This run uses the IHP SG13G2 PDK with a modified .lib file. The gates' delay, capacitance and power values were changed, so the results differ from those of the original IHP SG13G2. The other PDK files (.lef, .gds, wire RC) are unchanged.

**config.mk**
```make
export PLATFORM = ihp-sg13g2
export DESIGN_NAME = phase_acc
export DESIGN_NICKNAME = d
export VERILOG_FILES = /design/src/rtl/phase_acc_pkg.sv /design/src/rtl/phase_lfsr.sv /design/src/rtl/phase_acc.sv
export SDC_FILE = /design/constraint.sdc
export NUM_CORES = 1
export LEC_CHECK = 0
export ABC_AREA = 1
export BUFFER_PORTS_ARGS = -buffer_cell sg13g2_buf_2
export CORE_UTILIZATION = 54
export CTS_CLUSTER_SIZE = 8
export DETAILED_ROUTE_END_ITERATION = 16
export GPL_ROUTABILITY_DRIVEN = 1
export LIB_FILES = /design/modified/sg13g2_stdcell_typ_1p20V_25C.lib
export PLACE_DENSITY = 0.87
export SLEW_MARGIN = 25
export SYNTH_ARGS = -nofsm -noshare
export SYNTH_HDL_FRONTEND = slang
export SYNTH_SLANG_ARGS = --single-unit
```
**constraint.sdc**
```tcl
create_clock -name clk -period 3.11 [get_ports clk]
set_input_delay 0.311 -clock clk [delete_from_list [all_inputs] [get_ports clk]]
set_output_delay 0.311 -clock clk [all_outputs]
set_load 0.005 [all_outputs]
```
**src/rtl/phase_acc_pkg.sv**
```systemverilog
// phase_acc_pkg: shared state encoding, default widths and dither LFSR constants
package phase_acc_pkg;

    localparam int ACC_WIDTH_DEF   = 32;
    localparam int PHASE_WIDTH_DEF = 16;
    localparam int COUNT_WIDTH_DEF = 16;

    typedef logic [1:0] state_t;

    localparam state_t IDLE  = 2'd0;
    localparam state_t RUN   = 2'd1;
    localparam state_t SWEEP = 2'd2;

    // x^16 + x^14 + x^13 + x^11 + 1 as a mask over bits [15:0]
    localparam logic [15:0] LFSR_SEED = 16'hACE1;
    localparam logic [15:0] LFSR_TAPS = 16'hB400;

endpackage

```
**src/rtl/phase_lfsr.sv**
```systemverilog
// phase_lfsr: 16-bit Fibonacci LFSR producing the phase dither word (used with PHASE_DITHER_EN)
module phase_lfsr
    import phase_acc_pkg::*;
(
    input  logic        clk,
    input  logic        reset,
    input  logic        advance,
    output logic [15:0] value
);

    // shift in the tap parity only on cycles that emit a sample
    always_ff @(posedge clk) begin
        if (!reset)
            value <= LFSR_SEED;
        else if (advance)
            value <= {value[14:0], ^(value & LFSR_TAPS)};
    end

endmodule

```
**src/rtl/phase_acc.sv**
```systemverilog
// phase_acc: NCO phase generator with fixed-frequency and linear-chirp modes; PHASE_DITHER_EN adds LFSR dither
module phase_acc
    import phase_acc_pkg::*;
#(
    parameter int ACC_WIDTH   = ACC_WIDTH_DEF,
    parameter int PHASE_WIDTH = PHASE_WIDTH_DEF,
    parameter int COUNT_WIDTH = COUNT_WIDTH_DEF
) (
    input  logic                   clk,
    input  logic                   reset,
    input  logic                   cfg_valid,
    output logic                   cfg_ready,
    input  logic [ACC_WIDTH-1:0]   cfg_ftw,
    input  logic [ACC_WIDTH-1:0]   cfg_step,
    input  logic [COUNT_WIDTH-1:0] cfg_count,
    input  logic [PHASE_WIDTH-1:0] cfg_phase,
    input  logic                   enable,
    input  logic                   stop,
    output logic [PHASE_WIDTH-1:0] source,
    output logic                   source_valid,
    output logic                   busy,
    output logic                   done
);

    state_t                 state;
    logic [ACC_WIDTH-1:0]   acc;
    logic [ACC_WIDTH-1:0]   ftw;
    logic [ACC_WIDTH-1:0]   step;
    logic [COUNT_WIDTH-1:0] remaining;
    logic [PHASE_WIDTH-1:0] offset;
    logic [ACC_WIDTH-1:0]   tap;
    logic                   adv;
    logic                   accept;

    assign cfg_ready = (state != SWEEP) && !stop;
    assign busy      = state != IDLE;
    assign adv       = (state != IDLE) && enable && !stop;
    assign accept    = cfg_valid && cfg_ready;

`ifdef PHASE_DITHER_EN
    logic [15:0] dither;

    phase_lfsr u_lfsr (
        .clk     (clk),
        .reset   (reset),
        .advance (adv),
        .value   (dither)
    );

    assign tap = acc + (ACC_WIDTH'(dither) << (ACC_WIDTH - PHASE_WIDTH - 16));
`else
    assign tap = acc;
`endif

    // advance uses the pre-edge ftw/offset; a same-edge config load then overrides them
    always_ff @(posedge clk) begin
        if (!reset) begin
            state        <= IDLE;
            acc          <= '0;
            ftw          <= '0;
            step         <= '0;
            remaining    <= '0;
            offset       <= '0;
            source       <= '0;
            source_valid <= 1'b0;
            done         <= 1'b0;
        end else begin
            done         <= 1'b0;
            source_valid <= adv;
            if (adv) begin
                source <= tap[ACC_WIDTH-1 -: PHASE_WIDTH] + offset;
                acc    <= acc + ftw;
                if (state == SWEEP) begin
                    ftw       <= ftw + step;
                    remaining <= remaining - COUNT_WIDTH'(1);
                    if (remaining == COUNT_WIDTH'(1)) begin
                        done  <= 1'b1;
                        state <= IDLE;
                    end
                end
            end
            if (accept) begin
                ftw    <= cfg_ftw;
                step   <= cfg_step;
                offset <= cfg_phase;
                if (state == IDLE) begin
                    acc       <= '0;
                    remaining <= cfg_count;
                    state     <= (cfg_count == '0) ? RUN : SWEEP;
                end else if (cfg_count != '0) begin
                    remaining <= cfg_count;
                    state     <= SWEEP;
                end
            end
            if (stop)
                state <= IDLE;
        end
    end

endmodule

```
**ihp-sg13g2_excerpts/config.mk**
```make
# Some lines of ihp-sg13g2/config.mk
# The design's config.mk overrides what is set with ?=.
export DONT_USE_CELLS += \
sg13g2_lgcp_1 \
sg13g2_sighold \
sg13g2_slgcp_1 \
sg13g2_dfrbp_2
export IO_PLACER_V ?= Metal2
export IO_PLACER_H ?= Metal3
export CORE_MARGIN ?= 17.5
export PLACE_DENSITY ?= 0.65
export MIN_ROUTING_LAYER    ?= Metal2
export MAX_ROUTING_LAYER    ?= Metal5
```
**ihp-sg13g2_excerpts/tech.lef**
```lef
# Some lines of ihp-sg13g2/lef/sg13g2_tech.lef
LAYER Metal2
  TYPE ROUTING ;
  DIRECTION VERTICAL ;
  PITCH 0.48 ;
  WIDTH 0.20 ;
END Metal2
LAYER Metal3
  TYPE ROUTING ;
  DIRECTION HORIZONTAL ;
  PITCH 0.42 ;
  WIDTH 0.20 ;
END Metal3
LAYER Metal4
  TYPE ROUTING ;
  DIRECTION VERTICAL ;
  PITCH 0.48 ;
  WIDTH 0.20 ;
END Metal4
LAYER Metal5
  TYPE ROUTING ;
  DIRECTION HORIZONTAL ;
  PITCH 0.42 ;
  WIDTH 0.20 ;
END Metal5
# Some lines of ihp-sg13g2/lef/sg13g2_stdcell.lef
SITE CoreSite
  CLASS CORE ;
  SIZE 0.48 BY 3.78 ;
END CoreSite
```
**ihp-sg13g2_excerpts/setRC.tcl**
```tcl
# Some lines of ihp-sg13g2/setRC.tcl
# Resistance in kohm and capacitance in pF, per um of wire. Final timing uses extracted values instead.
set_layer_rc -layer Metal2 -resistance 2.53519E-03 -capacitance 1.69121E-04
set_layer_rc -layer Metal3 -resistance 1.54329E-03 -capacitance 1.82832E-04
set_layer_rc -layer Metal4 -resistance 6.31424E-04 -capacitance 1.66454E-04
set_layer_rc -layer Metal5 -resistance 6.84051E-04 -capacitance 8.57431E-05
set_wire_rc -signal -resistance 2.07259E-03 -capacitance 1.73072E-04
set_wire_rc -clock -resistance 2.48603E-03 -capacitance 1.44812E-04
```
**ihp-sg13g2_excerpts/modified/cells.lib**
```liberty
/* modified .lib: these are not the original PDK's values */
/* An excerpt, not the whole library; the values are the modified ones that the flow read. It holds,
   for a selection of cell families, the type with the most total area after synthesis (run 1). Some
   cells of the worst setup path after layout (run 1) are included. Some of that path's arcs have
   their delay table, with only the index points near the path's slews and loads. Where several
   tables fit an arc's edges, the slowest sets its delay; tables that set no delay on this path are
   left out. The other tables are samples, cut to their first index points. Everything else is left
   out. */
/* /design/modified/sg13g2_stdcell_typ_1p20V_25C.lib (modified) */
library (sg13g2_stdcell_typ_1p20V_25C) {
  delay_model : table_lookup;
  capacitive_load_unit (1,pf);
  leakage_power_unit : "1pW";
  time_unit : "1ns";
  voltage_unit : "1V";
  input_threshold_pct_fall : 50;
  input_threshold_pct_rise : 50;
  nom_voltage : 1.2;
  output_threshold_pct_fall : 50;
  output_threshold_pct_rise : 50;
  slew_lower_threshold_pct_fall : 20;
  slew_lower_threshold_pct_rise : 20;
  slew_upper_threshold_pct_fall : 80;
  slew_upper_threshold_pct_rise : 80;
  power_lut_template (POWER_7x7ds1) {
    variable_1 : input_transition_time;
    variable_2 : total_output_net_capacitance;
  }
  lu_table_template (TIMING_DELAY_7x7ds1) {
    variable_1 : input_net_transition;
    variable_2 : total_output_net_capacitance;
  }
  power_lut_template (passive_POWER_7x1ds1) {
    variable_1 : input_transition_time;
  }
  cell (sg13g2_a21oi_1) {
    area : 9.072;
    cell_leakage_power : 159.123;
    pin (Y) {
      direction : "output";
      function : "!((A1*A2)+B1)";
      max_capacitance : 0.3;
      internal_power () {
        related_pin : "B1";
        rise_power (POWER_7x7ds1) {
          index_1 ("0.0186, 0.0966");
          index_2 ("0.001, 0.0234");
          values ( \
            "0.00233707, 0.00280336", \
            "0.00227512, 0.00254401" \
          );
        }
      }
    }
    pin (A1) {
      direction : "input";
      capacitance : 0.00310434;
      rise_capacitance : 0.0030755;
      fall_capacitance : 0.00313318;
    }
    pin (A2) {
      direction : "input";
      capacitance : 0.00314097;
      rise_capacitance : 0.00318869;
      fall_capacitance : 0.00309325;
    }
    pin (B1) {
      direction : "input";
      capacitance : 0.00296464;
      rise_capacitance : 0.00303726;
      fall_capacitance : 0.00289202;
    }
  }
  cell (sg13g2_a21oi_2) {
    area : 14.5152;
    pin (Y) {
      direction : "output";
      function : "!((A1*A2)+B1)";
      max_capacitance : 0.6;
      timing () {
        related_pin : "B1";
        timing_sense : negative_unate;
        timing_type : combinational;
        when : "(A1 * !A2)";
        cell_fall (TIMING_DELAY_7x7ds1) {
          index_1 ("0.0186, 0.0966");
          index_2 ("0.001, 0.0468");
          values ( \
            "0.0210426, 0.0776053", \
            "0.0414355, 0.125987" \
          );
        }
      }
    }
    pin (A1) {
      direction : "input";
      capacitance : 0.00598743;
      rise_capacitance : 0.00593085;
      fall_capacitance : 0.006044;
    }
    pin (A2) {
      direction : "input";
      capacitance : 0.00626269;
      rise_capacitance : 0.0063565;
      fall_capacitance : 0.00616888;
    }
    pin (B1) {
      direction : "input";
      capacitance : 0.00580931;
      rise_capacitance : 0.0059551;
      fall_capacitance : 0.00566352;
    }
  }
  cell (sg13g2_and2_1) {
    area : 9.072;
    cell_leakage_power : 166.508;
    pin (X) {
      direction : "output";
      function : "(A*B)";
      max_capacitance : 0.3;
      timing () {
        related_pin : "A";
        timing_sense : positive_unate;
        timing_type : combinational;
        cell_rise (TIMING_DELAY_7x7ds1) {
          index_1 ("0.0186, 0.0966, 0.174");
          index_2 ("0.001, 0.0234");
          values ( \
            "0.0822089, 0.167502", \
            "0.122124, 0.208624", \
            "0.148318, 0.235842" \
          );
        }
      }
    }
    pin (A) {
      direction : "input";
      capacitance : 0.00261884;
      rise_capacitance : 0.0026207;
      fall_capacitance : 0.00261696;
    }
    pin (B) {
      direction : "input";
      capacitance : 0.0026122;
      rise_capacitance : 0.00266718;
      fall_capacitance : 0.00255722;
    }
  }
  cell (sg13g2_buf_1) {
    area : 7.2576;
    cell_leakage_power : 110.317;
    pin (X) {
      direction : "output";
      function : "A";
      max_capacitance : 0.3;
      timing () {
        related_pin : "A";
        timing_sense : positive_unate;
        timing_type : combinational;
        cell_rise (TIMING_DELAY_7x7ds1) {
          index_1 ("0.0966, 0.174");
          index_2 ("0.001, 0.0234");
          values ( \
            "0.0854635, 0.153705", \
            "0.106902, 0.175902" \
          );
        }
      }
    }
    pin (A) {
      direction : "input";
      capacitance : 0.00221812;
      rise_capacitance : 0.00224688;
      fall_capacitance : 0.00218937;
    }
  }
  cell (sg13g2_dfrbpq_1) {
    area : 48.9888;
    cell_leakage_power : 740.248;
    pin (Q) {
      direction : "output";
      function : "IQ";
      max_capacitance : 0.3;
    }
    pin (CLK) {
      direction : "input";
      capacitance : 0.00238192;
      rise_capacitance : 0.00255364;
      fall_capacitance : 0.00218159;
      internal_power () {
        rise_power (passive_POWER_7x1ds1) {
          index_1 ("0.0186, 0.0966, 0.174");
          values ( \
            "0.00905838, 0.00874161, 0.00876326" \
          );
        }
      }
    }
    pin (D) {
      direction : "input";
      capacitance : 0.00122087;
      rise_capacitance : 0.0012122;
      fall_capacitance : 0.00122956;
    }
    pin (RESET_B) {
      direction : "input";
      capacitance : 0.00437453;
      rise_capacitance : 0.00438307;
      fall_capacitance : 0.00436741;
    }
    ff (IQ,IQN) {
      clear : "RESET_B'";
      clocked_on : "CLK";
      next_state : "D";
    }
  }
  cell (sg13g2_dfrbpq_2) {
    area : 50.8032;
    pin (Q) {
      direction : "output";
      function : "IQ";
      max_capacitance : 0.6;
      timing () {
        related_pin : "CLK";
        timing_sense : non_unate;
        timing_type : rising_edge;
        cell_rise (TIMING_DELAY_7x7ds1) {
          index_1 ("0.0186, 0.0966");
          index_2 ("0.001, 0.0468, 0.078");
          values ( \
            "0.182552, 0.260777, 0.308256", \
            "0.223481, 0.301696, 0.349139" \
          );
        }
      }
    }
    pin (CLK) {
      direction : "input";
      capacitance : 0.00238999;
      rise_capacitance : 0.002562;
      fall_capacitance : 0.00218931;
    }
    pin (D) {
      direction : "input";
      capacitance : 0.00122402;
      rise_capacitance : 0.00121546;
      fall_capacitance : 0.00123259;
    }
    pin (RESET_B) {
      direction : "input";
      capacitance : 0.00441242;
      rise_capacitance : 0.00442133;
      fall_capacitance : 0.004405;
    }
    ff (IQ,IQN) {
      clear : "RESET_B'";
      clocked_on : "CLK";
      next_state : "D";
    }
  }
  cell (sg13g2_inv_1) {
    area : 5.4432;
    cell_leakage_power : 63.0032;
    pin (Y) {
      direction : "output";
      function : "!(A)";
      max_capacitance : 0.3;
    }
    pin (A) {
      direction : "input";
      capacitance : 0.00263805;
      rise_capacitance : 0.00268566;
      fall_capacitance : 0.00259045;
    }
  }
  cell (sg13g2_inv_2) {
    area : 7.2576;
    pin (Y) {
      direction : "output";
      function : "!(A)";
      max_capacitance : 0.6;
      timing () {
        related_pin : "A";
        timing_sense : negative_unate;
        timing_type : combinational;
        cell_fall (TIMING_DELAY_7x7ds1) {
          index_1 ("0.0186, 0.0966");
          index_2 ("0.001, 0.0468");
          values ( \
            "0.0254351, 0.10535", \
            "0.0503006, 0.172356" \
          );
        }
      }
    }
    pin (A) {
      direction : "input";
      capacitance : 0.00522089;
      rise_capacitance : 0.00531429;
      fall_capacitance : 0.00512748;
    }
  }
  cell (sg13g2_nand2_1) {
    area : 7.2576;
    cell_leakage_power : 107.244;
    pin (Y) {
      direction : "output";
      function : "!(A*B)";
      max_capacitance : 0.3;
      timing () {
        related_pin : "A";
        timing_sense : negative_unate;
        timing_type : combinational;
        cell_fall (TIMING_DELAY_7x7ds1) {
          index_1 ("0.0186, 0.0966, 0.174");
          index_2 ("0.001, 0.0234");
          values ( \
            "0.0325612, 0.134073", \
            "0.0571657, 0.178847", \
            "0.0710345, 0.217294" \
          );
        }
      }
      internal_power () {
        related_pin : "B";
        rise_power (POWER_7x7ds1) {
          index_1 ("0.0186, 0.0966");
          index_2 ("0.001, 0.0234");
          values ( \
            "0.00212915, 0.00229019", \
            "0.00196264, 0.0021416" \
          );
        }
      }
    }
    pin (A) {
      direction : "input";
      capacitance : 0.00352083;
      rise_capacitance : 0.00357172;
      fall_capacitance : 0.00346995;
    }
    pin (B) {
      direction : "input";
      capacitance : 0.00363331;
      rise_capacitance : 0.00377716;
      fall_capacitance : 0.00348944;
    }
  }
  cell (sg13g2_nor2_1) {
    area : 7.2576;
    cell_leakage_power : 101.167;
    pin (Y) {
      direction : "output";
      function : "!(A+B)";
      max_capacitance : 0.3;
      timing () {
        related_pin : "A";
        timing_sense : negative_unate;
        timing_type : combinational;
        cell_rise (TIMING_DELAY_7x7ds1) {
          index_1 ("0.0186, 0.0966");
          index_2 ("0.001, 0.0234, 0.039");
          values ( \
            "0.0763452, 0.314709, 0.478107", \
            "0.119411, 0.371353, 0.5353" \
          );
        }
      }
    }
    pin (A) {
      direction : "input";
      capacitance : 0.0031319;
      rise_capacitance : 0.00310255;
      fall_capacitance : 0.00316126;
    }
    pin (B) {
      direction : "input";
      capacitance : 0.00300663;
      rise_capacitance : 0.00308255;
      fall_capacitance : 0.0029307;
    }
  }
  cell (sg13g2_o21ai_1) {
    area : 9.072;
    cell_leakage_power : 136.771;
    pin (Y) {
      direction : "output";
      function : "!((A1+A2)*B1)";
      max_capacitance : 0.3;
      timing () {
        related_pin : "A2";
        timing_sense : negative_unate;
        timing_type : combinational;
        cell_rise (TIMING_DELAY_7x7ds1) {
          index_1 ("0.0186, 0.0966");
          index_2 ("0.001, 0.0234");
          values ( \
            "0.061408, 0.227182", \
            "0.0922923, 0.264592" \
          );
        }
      }
    }
    pin (A1) {
      direction : "input";
      capacitance : 0.00306811;
      rise_capacitance : 0.0031524;
      fall_capacitance : 0.00298382;
    }
    pin (A2) {
      direction : "input";
      capacitance : 0.00303995;
      rise_capacitance : 0.00321006;
      fall_capacitance : 0.00286983;
    }
    pin (B1) {
      direction : "input";
      capacitance : 0.00292076;
      rise_capacitance : 0.00300265;
      fall_capacitance : 0.00283887;
    }
  }
  cell (sg13g2_or2_1) {
    area : 9.072;
    cell_leakage_power : 122.938;
    pin (X) {
      direction : "output";
      function : "(A+B)";
      max_capacitance : 0.3;
      timing () {
        related_pin : "A";
        timing_sense : positive_unate;
        timing_type : combinational;
        cell_rise (TIMING_DELAY_7x7ds1) {
          index_1 ("0.0186, 0.0966");
          index_2 ("0.001, 0.0234");
          values ( \
            "0.0603124, 0.130905", \
            "0.100078, 0.17123" \
          );
        }
      }
    }
    pin (A) {
      direction : "input";
      capacitance : 0.00219719;
      rise_capacitance : 0.00218878;
      fall_capacitance : 0.00220559;
    }
    pin (B) {
      direction : "input";
      capacitance : 0.00204444;
      rise_capacitance : 0.00209057;
      fall_capacitance : 0.00199829;
    }
  }
  cell (sg13g2_tiehi) {
    area : 7.2576;
    cell_leakage_power : 47.0335;
    pin (L_HI) {
      direction : "output";
      function : "1";
    }
  }
  cell (sg13g2_xor2_1) {
    area : 14.5152;
    cell_leakage_power : 171.88;
    pin (X) {
      direction : "output";
      function : "(A^B)";
      max_capacitance : 0.3;
      timing () {
        related_pin : "B";
        timing_sense : positive_unate;
        timing_type : combinational;
        when : "!A";
        cell_rise (TIMING_DELAY_7x7ds1) {
          index_1 ("0.0186, 0.0966");
          index_2 ("0.001, 0.0234, 0.039");
          values ( \
            "0.134746, 0.366025, 0.525991", \
            "0.191117, 0.426305, 0.587626" \
          );
        }
      }
    }
    pin (A) {
      direction : "input";
      capacitance : 0.00563036;
      rise_capacitance : 0.00569738;
      fall_capacitance : 0.00556334;
    }
    pin (B) {
      direction : "input";
      capacitance : 0.0050329;
      rise_capacitance : 0.00511243;
      fall_capacitance : 0.00495336;
    }
  }
}
```
(results with the modified .lib)
* Word-level counts from Yosys, hierarchy flattened
Index checks and enable logic that the tools add are counted.
** Word-level totals
- Input bits :: 101
- Logic and storage cells :: 50
- Output and inout bits :: 20
- Register bits :: 148
** Cells by class
- Eq/ne operators :: 3
- Bitwise gates (word level) :: 1
- Add/sub/neg operators :: 4
- Muxes and demuxes :: 19
- Reduce and logical (&&, ||, !) cells :: 14
** Operators with widths (count)
- 32-bit 2-to-1 mux :: 6
- 16-bit 2-to-1 mux :: 5
- 32-bit adder :: 2
- 16-bit adder :: 1
- 16-bit by 1-bit == test with 1-bit output (second input constant) :: 1
- 16-bit logical NOT :: 1
- 16-bit nonzero test :: 1
- 16-bit by 1-bit subtractor with 16-bit output (second input constant) :: 1
- 2-bit 2-to-1 mux :: 7
- 2-bit nonzero test :: 3
- 1-bit logical AND :: 4
- 3-bit AND reduction :: 1
- 2-bit == test (second input constant) :: 1
- 2-bit logical NOT :: 1
- 2-bit inequality test (second input constant) :: 1
- 2-bit AND reduction :: 1
- 2-bit OR reduction :: 1
- 1-bit logical NOT :: 1
- 1-bit 2-to-1 mux :: 1
- 1-bit inverter :: 1

* Longest topological paths before layout
Gate-level depths: netlist (run 1).
- Depth after elaboration :: 7
- Depth in mapped cells :: 37
- Gate-level depth less buffers :: 37

* Worst setup path before layout (run 1)
Ideal clock, no wire load.
- Kind :: reg-to-reg
- Start :: register ftw[1]
- End :: register acc[28]
- Buffers on the path :: 0
- Setup slack :: 0.140 ns
- Period minus slack after synthesis :: 2.970 ns
- Library setup time :: 0.139 ns
- Arrival time :: 2.831 ns
- Stages on the path, launching flop included :: 33
- Required time :: 2.971 ns
- Path through :: dfrbpq_1 > nand2_1 > inv_2 > a21oi_2 > a21oi_2 > a21oi_2 > o21ai_1 > inv_2 > a21oi_2 > nand2b_2 > nand3_1 > nand2_2 > o21ai_1 > nand3b_1 > nand2_2 > nand3_1 > nand2_2 > nand3_1 > nand2_2 > nand3_1 > nand2_2 > nand3_1 > nand2_2 > nand2_2 > nand2_2 > nand2_2 > nand2_2 > nand2_2 > nand2_2 > nand2_2 > nand2_2 > xor2_1 > a21oi_1
** Between the ends
- Cells in the longest elaborated chain, start to end :: 4
** RTL lines
- from (decl) :: RTL line phase_acc.sv:27 : logic [ACC_WIDTH-1:0] ftw;
- from (signal assigned) :: RTL line phase_acc.sv:74 : ftw <= ftw + step;
- from (signal assigned) :: RTL line phase_acc.sv:83 : ftw <= cfg_ftw;
- 32-bit adder (*) :: RTL line phase_acc.sv:72 : acc <= acc + ftw;
- 32-bit 2-to-1 mux (*) :: RTL line phase_acc.sv:70 : if (adv) begin
- 32-bit 2-to-1 mux :: RTL line phase_acc.sv:86 : if (state == IDLE) begin
- 32-bit 2-to-1 mux (*) :: RTL line phase_acc.sv:82 : if (accept) begin
- to (signal assigned) :: RTL line phase_acc.sv:72
- to (decl) :: RTL line phase_acc.sv:26 : logic [ACC_WIDTH-1:0] acc;
Every way passes the cells marked *; elsewhere a longest branch is shown, timed or not.
A chain may end at the register's enable or synchronous reset.

* Final worst setup path (run 1)
Ends and elaborated chain as after synthesis.

* Cells and area after synthesis (run 1), for the excerpt's cell types
** Cells by type
- dfrbpq_1 :: count 148, total area 7250.3 µm²
- nand2_1 :: count 273, total area 1981.3 µm²
- a21oi_1 :: count 175, total area 1587.6 µm²
- o21ai_1 :: count 132, total area 1197.5 µm²
- inv_1 :: count 211, total area 1148.5 µm²
- nor2_1 :: count 69, total area 500.8 µm²
- xor2_1 :: count 26, total area 377.4 µm²
- buf_1 :: count 45, total area 326.6 µm²
- and2_1 :: count 24, total area 217.7 µm²
- a21oi_2 :: count 7, total area 101.6 µm²
- inv_2 :: count 10, total area 72.6 µm²
- or2_1 :: count 3, total area 27.2 µm²
- tiehi :: count 1, total area 7.3 µm²
- other types (17) :: count 274, total area 3057.3 µm²
- all cells :: count 1398, total area 17853.7 µm²

* Cell delays on the worst setup path of the routed design (run 1)
Extracted parasitics: loads include the wires, and delays are computed at the effective capacitance, not at the whole load.
** Launch
- Kind :: reg-to-reg
- Launch clock arrival :: 0.3850 ns
** Arcs
- dfrbpq_2 :: pins CLK->Q, edge in and out rise->rise, wire delay to the input 0.0000 ns, input transition 0.0250 ns, load 0.0415 pF, arc delay 0.2547 ns, arrival at the output 0.6398 ns
- nand2_1 :: pins A->Y, edge in and out rise->fall, wire delay to the input 0.0005 ns, input transition 0.1026 ns, load 0.0174 pF, arc delay 0.1485 ns, arrival at the output 0.7888 ns
- inv_2 :: pins A->Y, edge in and out fall->rise, wire delay to the input 0.0004 ns, input transition 0.1293 ns, load 0.0117 pF, arc delay 0.0897 ns, arrival at the output 0.8789 ns
- a21oi_2 :: pins B1->Y, edge in and out rise->fall, wire delay to the input 0.0002 ns, input transition 0.0708 ns, load 0.0132 pF, arc delay 0.0547 ns, arrival at the output 0.9338 ns
- a21oi_2 :: pins A2->Y, edge in and out fall->rise, wire delay to the input 0.0001 ns, input transition 0.0637 ns, load 0.0136 pF, arc delay 0.1101 ns, arrival at the output 1.0440 ns
- a21oi_2 :: pins A2->Y, edge in and out rise->fall, wire delay to the input 0.0002 ns, input transition 0.0938 ns, load 0.0136 pF, arc delay 0.1018 ns, arrival at the output 1.1460 ns
- o21ai_1 :: pins A2->Y, edge in and out fall->rise, wire delay to the input 0.0003 ns, input transition 0.0702 ns, load 0.0080 pF, arc delay 0.1350 ns, arrival at the output 1.2813 ns
- buf_1 :: pins A->X, edge in and out rise->rise, wire delay to the input 0.0001 ns, input transition 0.1254 ns, load 0.0078 pF, arc delay 0.1144 ns, arrival at the output 1.3958 ns
- inv_2 :: pins A->Y, edge in and out rise->fall, wire delay to the input 0.0001 ns, input transition 0.0452 ns, load 0.0156 pF, arc delay 0.0638 ns, arrival at the output 1.4597 ns
- a21oi_2 :: pins A1->Y, edge in and out fall->rise, wire delay to the input 0.0002 ns, input transition 0.0491 ns, load 0.0171 pF, arc delay 0.1059 ns, arrival at the output 1.5658 ns
- nand2b_2 :: pins B->Y, edge in and out rise->fall, wire delay to the input 0.0004 ns, input transition 0.1131 ns, load 0.0122 pF, arc delay 0.0886 ns, arrival at the output 1.6548 ns
- nand3_1 :: pins A->Y, edge in and out fall->rise, wire delay to the input 0.0002 ns, input transition 0.0666 ns, load 0.0256 pF, arc delay 0.1315 ns, arrival at the output 1.7865 ns
- [... 12 more ...]
- nand3_1 :: pins A->Y, edge in and out rise->fall, wire delay to the input 0.0003 ns, input transition 0.0733 ns, load 0.0092 pF, arc delay 0.1241 ns, arrival at the output 3.3203 ns
- nand2_2 :: pins A->Y, edge in and out fall->rise, wire delay to the input 0.0001 ns, input transition 0.1149 ns, load 0.0146 pF, arc delay 0.0752 ns, arrival at the output 3.3956 ns
- nand2_2 :: pins A->Y, edge in and out rise->fall, wire delay to the input 0.0001 ns, input transition 0.0591 ns, load 0.0106 pF, arc delay 0.0669 ns, arrival at the output 3.4626 ns
- nand2_2 :: pins A->Y, edge in and out fall->rise, wire delay to the input 0.0002 ns, input transition 0.0665 ns, load 0.0189 pF, arc delay 0.0684 ns, arrival at the output 3.5312 ns
- nand2_2 :: pins A->Y, edge in and out rise->fall, wire delay to the input 0.0003 ns, input transition 0.0668 ns, load 0.0094 pF, arc delay 0.0663 ns, arrival at the output 3.5978 ns
- nand2_2 :: pins A->Y, edge in and out fall->rise, wire delay to the input 0.0001 ns, input transition 0.0627 ns, load 0.0219 pF, arc delay 0.0724 ns, arrival at the output 3.6703 ns
- nand2_2 :: pins A->Y, edge in and out rise->fall, wire delay to the input 0.0007 ns, input transition 0.0697 ns, load 0.0110 pF, arc delay 0.0716 ns, arrival at the output 3.7426 ns
- nand2_2 :: pins A->Y, edge in and out fall->rise, wire delay to the input 0.0002 ns, input transition 0.0696 ns, load 0.0152 pF, arc delay 0.0626 ns, arrival at the output 3.8054 ns
- nand2_2 :: pins A->Y, edge in and out rise->fall, wire delay to the input 0.0002 ns, input transition 0.0603 ns, load 0.0102 pF, arc delay 0.0661 ns, arrival at the output 3.8716 ns
- nand2_2 :: pins A->Y, edge in and out fall->rise, wire delay to the input 0.0001 ns, input transition 0.0650 ns, load 0.0189 pF, arc delay 0.0679 ns, arrival at the output 3.9397 ns
- xor2_1 :: pins B->X, edge in and out rise->rise, wire delay to the input 0.0002 ns, input transition 0.0662 ns, load 0.0107 pF, arc delay 0.2703 ns, arrival at the output 4.2103 ns
- a21oi_1 :: pins A1->Y, edge in and out rise->fall, wire delay to the input 0.0002 ns, input transition 0.2136 ns, load 0.0073 pF, arc delay 0.1378 ns, arrival at the output 4.3484 ns
** End of the path
- Arrival time :: 4.3485 ns
- Required time :: 3.3456 ns
- Setup slack :: -1.0029 ns

(results with the modified .lib)
==> results of run 1 <==
registers in the layout (all words and copies together) (netlist names):
signal / cells
offset: 16
state: 2
step: 32
ftw: 32
remaining: 16
acc: 32
source: 16
source_valid: 1
done: 1
timing repair:
| item | CTS | global route |
|---|---|---|
| setup buffers | 445 | 88 |
| gates resized for setup | 13 | 85 |
| pin swaps | 12 | 55 |
| setup endpoints to repair | 12 | 46 |
power breakdown:
group | total [mW] | switching (mW) | internal, mW
clock network | 1.99 | 0.755 | 1.23
registers | 2.27 | 0.0610 | 2.21
logic | 0.614 | 0.416 | 0.198
cell type report:
class                           count  share of cell area [%]
Multi-Input combinational cell    972                    36.7
Sequential cell                   148                    29.0
Timing Repair Buffer              583                    18.4
Clock buffer                       61                    6.45
Inverter                          226                    5.18
Tie cell                          148                    4.29
per-layer routing:
layer	vias up	track usage, %	share of wire (%)
Metal1	5907	-	-
Metal2	6247	45.4	41
Metal3	1916	21.2	34
Metal4	89	10.6	24
Metal5	-	0.0513	0.48
critical path, delay by kind of cell, from the launching register on:
kind	cells	cell delay [ns]
DFF	1	0.25
AOI/OAI and AO/OA	7	0.76
xor gates and xnor gates	1	0.27
and+or+nand+nor	22	2.21
buffers and inverters	5	0.46
per-stage QoR:
| step | total power [mW] | hold slack, ns | setup slack (ns) | instance area, um2 |
|---|---|---|---|---|
| 4_1_cts | 4.65 | 0.106 | -0.0604 | 25500 |
| 2_1_floorplan | 2.59 | 0.315 | 0.140 | 18900 |
| 3_5_place_dp | 2.74 | 0.333 | -0.120 | 20600 |
| 3_3_place_gp | 2.72 | 0.328 | -0.0361 | 20600 |
| 6_report | 4.87 | 0.126 | -1.00 | 25000 |
| 5_1_grt | 4.99 | 0.0843 | -1.09 | 25000 |
worst min-delay path by stage:
| stage | start | end | depth (start not counted) |
|---|---|---|---|
| after global placement | step[31] | step[31] | 2 |
| after global routing | cfg_count[13] | remaining[13] | 3 |
| after detailed placement | offset[15] | offset[15] | 2 |
| after CTS | cfg_count[2] | remaining[2] | 3 |
| after floorplan | offset[15] | offset[15] | 2 |
| final | cfg_count[13] | remaining[13] | 3 |
cells by family after synthesis:
logic type	count (synthesis)	share of synthesized area, %
xor+xnor	50	4.07
compound gates	368	20.2
flops	148	40.6
buf+inv	277	9.35
other cells	1	0.0407
simple gates	554	25.7
cell usage in the layout (no fill, tap or decap), drive strengths merged, types with 18 or more instances in the layout:
| cell type | netlist | routed |
|---|---|---|
| tiehi | 1 | 148 |
| buf | 51 | 644 |
| xor2 | 26 | 26 |
| dfrbpq | 148 | 148 |
| a21o | 36 | 36 |
| a221oi | 18 | 18 |
| and2 | 24 | 24 |
| nor2 | 73 | 73 |
| o21ai | 132 | 132 |
| nand2b | 46 | 46 |
| nand3 | 40 | 40 |
| xnor2 | 24 | 24 |
| a21oi | 182 | 182 |
| inv | 226 | 226 |
| nand2 | 343 | 343 |
synth_stat cells (all sizes together):
master	number
nor3	11
nand3b	3
buf	51
and2	24
nand4	2
inv	226
nor2	73
nor2b	1
or2	3
nor4	8
nand2	343
o21ai	132
a21o	36
nand2b	46
xor2	26
nand3	40
tiehi	1
a21oi	182
xnor2	24
a221oi	18
dfrbpq	148
==> summary.md, run 1 <==
Timing
- 31 — number of endpoints failing setup at the final stage
- 0 — Slew Viols, Final
- 4.11 ns — final critical delay including setup and external delays
- 1 — pins over their fanout limit
- -1.00 ns — final worst slack
- -17.45 ns — final setup TNS
- 243 MHz — highest achievable clock rate
- 0.0163 ns — Worst Clk Skew
- 78.4% — max_slew headroom
- 0.543 ns — Tightest Pin Transition
- yes — setup repair after global routing missed its margin
- 132% — crit share post-route
- 0 — hold violation total from the final report

Layout
- 1,148 — number of fill cells in the layout
- 0 — # diodes
- 40.2% — area growth from synthesis to final layout
- 17.4% — ratio of cells with drive above 1 in the final layout
- 2,138 — Final Instance Count excl. Fillers
- 7260 um2 — sequential cell area
- 2,229 — Final Net Count
- 9180 um2 — area occupied by multi-input gates
- 77.6% — Finished Core Util

Critical path
- flop — CP Launch Type
- acc[28] — critical path endpoint
- acc[28] — capturing point of the worst reg2reg path
- sg13g2_xor2_1 — Slowest cell on crit path
- 35 — number of cells on the worst reg-to-reg path
- 4 — highest net fanout along the worst path
- sg13g2_nand2_2 — cell occurring most often along the worst timing path
- flop — crit end category
- 0.27 ns — maximum single-stage delay on the critical path
- 4.35 ns — arrival time of data at the critical path endpoint
- reg -> reg — critical path class
- 3.35 ns — required time of the critical path
- ftw[1] — timing startpoint of the critical path
- -1.00 ns — worst setup slack for register-to-register paths
- ftw[1] — R2R Path Start

Global routing
- 0 — antenna violations before repair
- 98.3 mm — wire length of the first global-routing pass
- 13,722 — number of global-route vias before repair
- 18.3% — global-route total usage across every layer
- 17 — pin count of the biggest net entering global routing
- 0 — Remaining Overflow, GRT

Pwr
- 195 nW/um2 — power per cell area
- 4.70 mV — maximum vdd drop
- 681 nW — leakage power summed over all cells

Yosys
- 12.8 um2 — Syn Area/Cell
- 30 — distinct cell type count of the synthesized netlist
- sg13g2_dfrbpq_1 — most area-hungry cell type in the Yosys netlist
- 40.6% — post-synth top area share
- 1,398 — synthesized netlist cell count
- 40.6% — post-synthesis sequential area ratio
- sg13g2_dfrbpq_1 (41%), sg13g2_nand2_1 (11%), sg13g2_a21oi_1 (8.9%), sg13g2_o21ai_1 (6.7%), sg13g2_inv_1 (6.4%) — cell types occupying the most area after synthesis
- 1 — total number of yosys warnings
- 17,900 um2 — Mapped Area
- 148 — synthesis-stage register bit count

Clock tree
- 49 — Num CTS Buffers
- 5 — H-tree depth
- 0.40 ns — insertion delay of the later-clocked pin in the worst-skew pair
- 0 — total of hold buffers inserted after clock tree synthesis
- done — clock tree from TritonCTS
- 148 — clk sink count
- 3 — maximum clock insertion buffer count
- 0.03 ns — Reg clk slew, reported paths
- sg13g2_buf_8 — clk root buf

Drt
- 5 — detailed-routing iteration count for the pre-antenna-repair pass
- 6.62 — drt via density
- 22.7 mm — Metal3 wire length
- 0 — post-route DRC violation count
- 16.2 mm — wire length on Metal4
- 66.5 mm — Routed WL
- 14,159 — total number of vias
- 0 — remaining number of nets flagged by the antenna check after routing
- 31.1 um — average wire per cell in the routed design
- 1,806 — number of DRC violations after detailed-routing iteration 0
- 27.2 mm — Metal2 Routed Length

Die
- 217 um — floorplan die height
- 47 — number of placement rows
- 47,000 um2 — die footprint
- 217 um — x dimension of the die
- 55.4% — Initial Utilization
- 32,200 um2 — Core ar.
- 0 — Taps Inserted
- 121 — # IOs

Run status
- fanout limit, setup timing — violations in the final reports
- complete, but fails checks — status

Placement
- 1,746 — Inst Count DP
- 120 — count of buffers inserted at the top-level ports
- 0.548 — gpl congestion
- 28.8 mm — half-perimeter wire length after detailed placement

Min path
- in -> reg — class of the tightest hold or removal check

Flow run
- 0 — number of maximum-capacitance violations

Note: power is estimated with default switching activity, not from simulation.
==> inputs of run 2 (changes only) <==
--- a/config.mk
+++ b/config.mk
@@ -13,6 +13,7 @@
 export GPL_ROUTABILITY_DRIVEN = 1
 export LIB_FILES = /design/modified/sg13g2_stdcell_typ_1p20V_25C.lib
 export PLACE_DENSITY = 0.87
+export REMOVE_ABC_BUFFERS = 1
 export SLEW_MARGIN = 25
 export SYNTH_ARGS = -nofsm -noshare
 export SYNTH_HDL_FRONTEND = slang
(results with the modified .lib)
==> run 2 against run 1 <==
The run still ends with fanout limit, setup timing unresolved; die area stayed put; first-iteration DRC count decreased by 40%; critical path depth grew 4; non-clock buffer count decreased by 67; worst setup slack better by 0.32 ns; core utilization is 1.8 points lower; combinational power down 7.2%.
==> summary.md, run 2 (same netlist as run 1, synthesis figures left out) <==
Global routing
- 12,501 — number of global-route vias before repair, was 13,722
- 0 — antenna violations before repair, unchanged
- 17 — pin count of the biggest net entering global routing, unchanged
- 15.1% — global-route total usage across every layer, was 18.3%
- 0 — Remaining Overflow, GRT, unchanged
- 83.8 mm — wire length of the first global-routing pass, was 98.3 mm

Critical path
- sg13g2_dfrbpq_2 — Slowest cell on crit path, was sg13g2_xor2_1
- reg -> reg — critical path class, unchanged
- 4.05 ns — arrival time of data at the critical path endpoint, was 4.35 ns
- 4 — highest net fanout along the worst path, unchanged
- 0.23 ns — maximum single-stage delay on the critical path, was 0.27 ns
- sg13g2_buf_1 — cell occurring most often along the worst timing path, was sg13g2_nand2_2
- 3.36 ns — required time of the critical path, was 3.35 ns
- flop — crit end category, unchanged
- flop — CP Launch Type, unchanged

Clock tree
- sg13g2_buf_8 — clk root buf, unchanged
- 3 — maximum clock insertion buffer count, unchanged
- 0.03 ns — Reg clk slew, reported paths, about the same
- 0 — total of hold buffers inserted after clock tree synthesis, unchanged
- 5 — H-tree depth, unchanged
- 148 — clk sink count, unchanged
- 49 — Num CTS Buffers, unchanged
- 0.39 ns — insertion delay of the later-clocked pin in the worst-skew pair, was 0.40 ns
- done — clock tree from TritonCTS, unchanged

Die
- 47,000 um2 — die footprint, unchanged
- 217 um — floorplan die height, unchanged
- 0 — Taps Inserted, unchanged
- 47 — number of placement rows, unchanged
- 217 um — x dimension of the die, unchanged
- 121 — # IOs, unchanged
- 55.4% — Initial Utilization, unchanged
- 32,200 um2 — Core ar., unchanged

Layout
- 2,162 — Final Net Count, was 2,229
- 17.1% — ratio of cells with drive above 1 in the final layout, was 17.4%
- 0 — # diodes, unchanged
- 75.8% — Finished Core Util, was 77.6%
- sg13g2_buf_1 (368), sg13g2_nand2_1 (256), sg13g2_inv_1 (208) — highest-count cells in the layout ignoring fill and taps, was sg13g2_buf_1 (434), sg13g2_nand2_1 (253), sg13g2_inv_1 (206)
- 36.8% — area growth from synthesis to final layout, was 40.2%
- sg13g2_buf_1 — most common cell after layout, fill and taps aside, unchanged
- acc (32), ftw (32), step (32) — biggest regs, unchanged

Run status
- complete, but fails checks — status, unchanged
- fanout limit, setup timing — violations in the final reports, unchanged

Min path
- in -> reg — class of the tightest hold or removal check, unchanged

Drt
- 6.11 — drt via density, was 6.62
- 25.6 um — average wire per cell in the routed design, was 31.1 um
- 0 — remaining number of nets flagged by the antenna check after routing, unchanged
- 53.1 mm — Routed WL, was 66.5 mm
- 1,085 — number of DRC violations after detailed-routing iteration 0, was 1,806
- 0 — post-route DRC violation count, unchanged
- 12,646 — total number of vias, was 14,159
- 5 — detailed-routing iteration count for the pre-antenna-repair pass, unchanged

Placement
- 0.521 — gpl congestion, was 0.548
- 120 — count of buffers inserted at the top-level ports, unchanged
- 29.1 mm — half-perimeter wire length after detailed placement, was 28.8 mm

Timing
- 1 — pins over their fanout limit, unchanged
- 0.379 ns — Tightest Pin Transition, was 0.543 ns
- 0 — Slew Viols, Final, unchanged
- 24 — number of endpoints failing setup at the final stage, was 31
- 263 MHz — highest achievable clock rate, was 243 MHz
- -9.46 ns — final setup TNS, was -17.45 ns
- 0.135 ns — final worst hold slack, was 0.126 ns
- 122% — crit share post-route, was 132%
- yes — setup repair after global routing missed its margin, unchanged
- 84.9% — max_slew headroom, was 78.4%
- 0 — hold violation total from the final report, unchanged
- 0.0175 ns — Worst Clk Skew, was 0.0163 ns
- -0.687 ns — final worst slack, was -1.00 ns
- 3.80 ns — final critical delay including setup and external delays, was 4.11 ns

Pwr
- 195 nW/um2 — power per cell area, about the same
- 673 nW — leakage power summed over all cells, was 681 nW
- 9.38 mV — maximum vdd drop, was 4.70 mV

Flow run
- 0 — number of maximum-capacitance violations, unchanged

run 2: cell count changes in the layout (fill, tap and decap cells not counted), moves of 3 or more:
cell,delta
sg13g2_a21oi_1,+10
sg13g2_nand2_1,+3
sg13g2_a21oi_2,-10
sg13g2_nand2_2,-3
sg13g2_buf_1,-66
run 2: worst paths after layout:
check | startpoint | to | slack (ns) | cells after the start
max | ftw[2] | ftw[17] | -0.69 | 39
min reg2reg | offset[15] | offset[15] | 0.34 | 2
max reg2reg | ftw[2] | ftw[17] | -0.69 | 39
min | cfg_count[7] | remaining[7] | 0.14 | 3
run 2: timing repair:
item                       in CTS  in global routing
setup buffers                 342                 69
pin swaps                      12                 41
resized for setup               9                 62
setup endpoints to repair      15                 40
run 2: power by group:
group / internal [mW] / switching (mW)
sequential: 2.21 / 0.0533
clock: 1.23 / 0.694
combinational: 0.199 / 0.371
total: 3.64 / 1.12
run 2: layer usage:
layer,track usage [%],wire length [um]
Metal5,0,39
Metal3,18.6,19000
Metal4,5.35,8890
Metal2,39.4,25200
run 2: cell type report:
class                   instances  area (um2)
tie cells                     148        1070
repair buffers                516        4100
inverters                     226        1290
clock buffers                  61        1610
fillers                      1343        7800
flip-flops and latches        148        7260
multi-input cells             972        9100
run 2: worst max-delay path, delay by kind of cell, from the launching register on:
kind / cells / cell delay (ns)
AND/OR/NAND/NOR: 16 / 1.37
flip-flops: 1 / 0.23
AO/OA/AOI/OAI: 3 / 0.39
buffers and inverters: 19 / 1.42
XOR/XNOR: 1 / 0.22
run 2: through the flow:
step	power (mW)	worst slack [ns]	std cells	instance area (um2)
global placement	2.73	-0.0762	1743	20600
CTS	4.66	-0.125	2144	24700
floorplan	2.60	-2.16	1494	18500
finish	4.76	-0.687	2071	24400
detailed placement	2.75	-0.222	1743	20600
global route	4.90	-0.869	2071	24400
==> inputs of run 3 (changes only) <==
--- a/config.mk
+++ b/config.mk
@@ -6,10 +6,10 @@
 export NUM_CORES = 1
 export LEC_CHECK = 0
 export ABC_AREA = 1
-export BUFFER_PORTS_ARGS = -buffer_cell sg13g2_buf_2
-export CORE_UTILIZATION = 54
+export CORE_UTILIZATION = 58
 export CTS_CLUSTER_SIZE = 8
 export DETAILED_ROUTE_END_ITERATION = 16
+export DONT_BUFFER_PORTS = 1
 export GPL_ROUTABILITY_DRIVEN = 1
 export LIB_FILES = /design/modified/sg13g2_stdcell_typ_1p20V_25C.lib
 export PLACE_DENSITY = 0.87
(results with the modified .lib)
==> run 3 against run 2 <==
Global-route usage decreased by 0.57 points; the run still ends with fanout limit, setup timing unresolved; clock skew down 0.0089 ns; cell count fell by 5.6%; hold slack worse by 0.10 ns; non-clock buffer count down 115; highest routed layer unchanged; die area decreased by 5.8%.
==> summary.md, run 3 (same netlist as run 1, synthesis figures left out) <==
Drt
- 1,037 — number of DRC violations after detailed-routing iteration 0, was 1,085
- 5.98 — drt via density, was 6.11
- 0 — remaining number of nets flagged by the antenna check after routing, unchanged
- 48.5 mm — Routed WL, was 53.1 mm
- 5 — detailed-routing iteration count for the pre-antenna-repair pass, unchanged
- 24.8 um — average wire per cell in the routed design, was 25.6 um
- 11,689 — total number of vias, was 12,646
- 0 — post-route DRC violation count, unchanged

Timing
- 0.572 ns — Tightest Pin Transition, was 0.379 ns
- 0 — hold violation total from the final report, unchanged
- 0.0319 ns — final worst hold slack, was 0.135 ns
- 122% — crit share post-route, about the same
- yes — setup repair after global routing missed its margin, unchanged
- 3.78 ns — final critical delay including setup and external delays, was 3.80 ns
- 0.00852 ns — Worst Clk Skew, was 0.0175 ns
- 77.2% — max_slew headroom, was 84.9%
- -8.87 ns — final setup TNS, was -9.46 ns
- 1 — pins over their fanout limit, unchanged
- 0 — Slew Viols, Final, unchanged
- -0.671 ns — final worst slack, was -0.687 ns
- 26 — number of endpoints failing setup at the final stage, was 24
- 264 MHz — highest achievable clock rate, was 263 MHz

Clock tree
- 49 — Num CTS Buffers, unchanged
- 0 — total of hold buffers inserted after clock tree synthesis, unchanged
- 0.03 ns — Reg clk slew, reported paths, about the same
- 148 — clk sink count, unchanged
- sg13g2_buf_8 — clk root buf, unchanged
- 0.38 ns — insertion delay of the later-clocked pin in the worst-skew pair, was 0.39 ns
- done — clock tree from TritonCTS, unchanged
- 3 — maximum clock insertion buffer count, unchanged
- 5 — H-tree depth, unchanged

Global routing
- 71 — pin count of the biggest net entering global routing, was 17
- 75.5 mm — wire length of the first global-routing pass, was 83.8 mm
- Metal2 — most used routing layer, unchanged
- 18.2% — Metal3 Resource Use GR, was 18.6%
- 37.6% — Metal2 usage, was 39.4%
- 0 — Remaining Overflow, GRT, unchanged
- 11,581 — number of global-route vias before repair, was 12,501
- 5.07% — Metal4 track utilization from global routing, was 5.35%
- 14.5% — global-route total usage across every layer, was 15.1%
- 0 — antenna violations before repair, unchanged

Layout
- acc (32), ftw (32), step (32) — biggest regs, unchanged
- 9140 um2 — area occupied by multi-input gates, was 9100 um2
- 7260 um2 — sequential cell area, about the same
- 0 — # diodes, unchanged
- 1,956 — Final Instance Count excl. Fillers, was 2,071
- 13.7% — ratio of cells with drive above 1 in the final layout, was 17.1%
- sg13g2_buf_1 (348), sg13g2_nand2_1 (256), sg13g2_inv_1 (208) — highest-count cells in the layout ignoring fill and taps, was sg13g2_buf_1 (368), sg13g2_nand2_1 (256), sg13g2_inv_1 (208)
- 32.0% — area growth from synthesis to final layout, was 36.8%
- sg13g2_buf_1 — most common cell after layout, fill and taps aside, unchanged
- 2,047 — Final Net Count, was 2,162
- 1,259 — number of fill cells in the layout, was 1,343

Placement
- 0 — count of buffers inserted at the top-level ports, was 120
- -0.171 ns — worst slack, placed, was -0.222 ns
- 1,628 — Inst Count DP, was 1,743
- 27.4 mm — half-perimeter wire length after detailed placement, was 29.1 mm
- 0.549 — gpl congestion, was 0.521

Min path
- in -> reg — class of the tightest hold or removal check, unchanged
- 2 — hold path depth, was 3

Die
- 210 um — floorplan die height, was 217 um
- 0 — Taps Inserted, unchanged
- 121 — # IOs, unchanged
- 30,400 um2 — Core ar., was 32,200 um2
- 44,300 um2 — die footprint, was 47,000 um2
- 210 um — x dimension of the die, was 217 um
- 58.8% — Initial Utilization, was 55.4%
- 46 — number of placement rows, was 47

Pwr
- 22.7% — proportion of total power due to net switching, was 23.5%
- 199 nW/um2 — power per cell area, was 195 nW/um2
- 40.8% — power share of the clock group, was 40.5%
- 611 nW — leakage power summed over all cells, was 673 nW
- 10.9% — power share of the combinational group, was 12.0%
- 48.4% — sequential group share of total power, was 47.6%
- 1.06 mW — Switch Pwr, was 1.12 mW
- 2.93 mV — maximum vdd drop, was 9.38 mV
- 3.62 mW — Int Pwr, was 3.64 mW

Critical path
- 4 — highest net fanout along the worst path, unchanged
- ftw[2] — R2R Path Start, unchanged
- ftw[9] — critical path endpoint, was ftw[17]
- reg -> reg — critical path class, unchanged
- sg13g2_dfrbpq_2 — Slowest cell on crit path, unchanged
- 41 — number of cells on the worst reg-to-reg path, was 39
- flop — crit end category, unchanged
- sg13g2_buf_1 — cell occurring most often along the worst timing path, unchanged
- -0.67 ns — worst setup slack for register-to-register paths, was -0.69 ns
- flop — CP Launch Type, unchanged
- ftw[2] — timing startpoint of the critical path, unchanged
- buffers and inverters — largest delay contributor family on the critical path, unchanged
- 4.01 ns — arrival time of data at the critical path endpoint, was 4.05 ns
- 29 — worst path bufs/invs, was 19
- 41 — Crit. path cell count, was 39
- 0.24 ns — maximum single-stage delay on the critical path, was 0.23 ns
- ftw[9] — capturing point of the worst reg2reg path, was ftw[17]
- 3.34 ns — required time of the critical path, was 3.36 ns

Run status
- fanout limit, setup timing — violations in the final reports, unchanged
- complete, but fails checks — status, unchanged

Flow run
- 0 — number of maximum-capacitance violations, unchanged

run 3: metrics by stage:
stage | util (%) | total power [mW] | area (um2)
finish | 77.5 | 4.68 | 23600
global route | 77.5 | 4.82 | 23600
CTS | 77.8 | 4.60 | 23600
detailed placement | 64.3 | 2.69 | 19500
global placement | 64.3 | 2.67 | 19500
floorplan | - | 2.60 | 18500
run 3: how the worst min path moves through the flow:
stage | from | to | slack, ns
6_report | reset | step[8] | 0.03
5_1_grt | cfg_count[7] | remaining[7] | 0.03
4_1_cts | cfg_count[15] | remaining[15] | 0.04
3_5_place_dp | offset[15] | offset[15] | 0.34
3_3_place_gp | offset[15] | offset[15] | 0.33
2_1_floorplan | offset[15] | offset[15] | 0.31
run 3: per-layer routing:
layer | part of all wire (%) | wire [um]
Metal4 | 15 | 7350
Metal5 | 0.21 | 103
Metal3 | 36 | 17400
Metal2 | 49 | 23600
run 3: power by group through the flow:
stage,Combinational (mW),Sequential (mW),Clock (mW)
2_1_floorplan,0.336,2.26,0
3_3_place_gp,0.404,2.27,0
3_5_place_dp,0.419,2.27,0
4_1_cts,0.442,2.26,1.90
5_1_grt,0.560,2.27,2.00
6_report,0.508,2.26,1.91
run 3: final cells by class:
class                   count  share of cell area [%]
clock buffers              61                    6.85
inverters                 226                    5.50
multi-input cells         972                    38.8
flip-flops and latches    148                    30.8
tie cells                 148                    4.56
repair buffers            401                    13.5
run 3: what timing repair did:
item,in CTS,in global routing
pin swaps,11,51
setup buffers,338,89
gates resized for setup,12,105
hold endpoints to repair,0,0
setup endpoints to repair,14,43
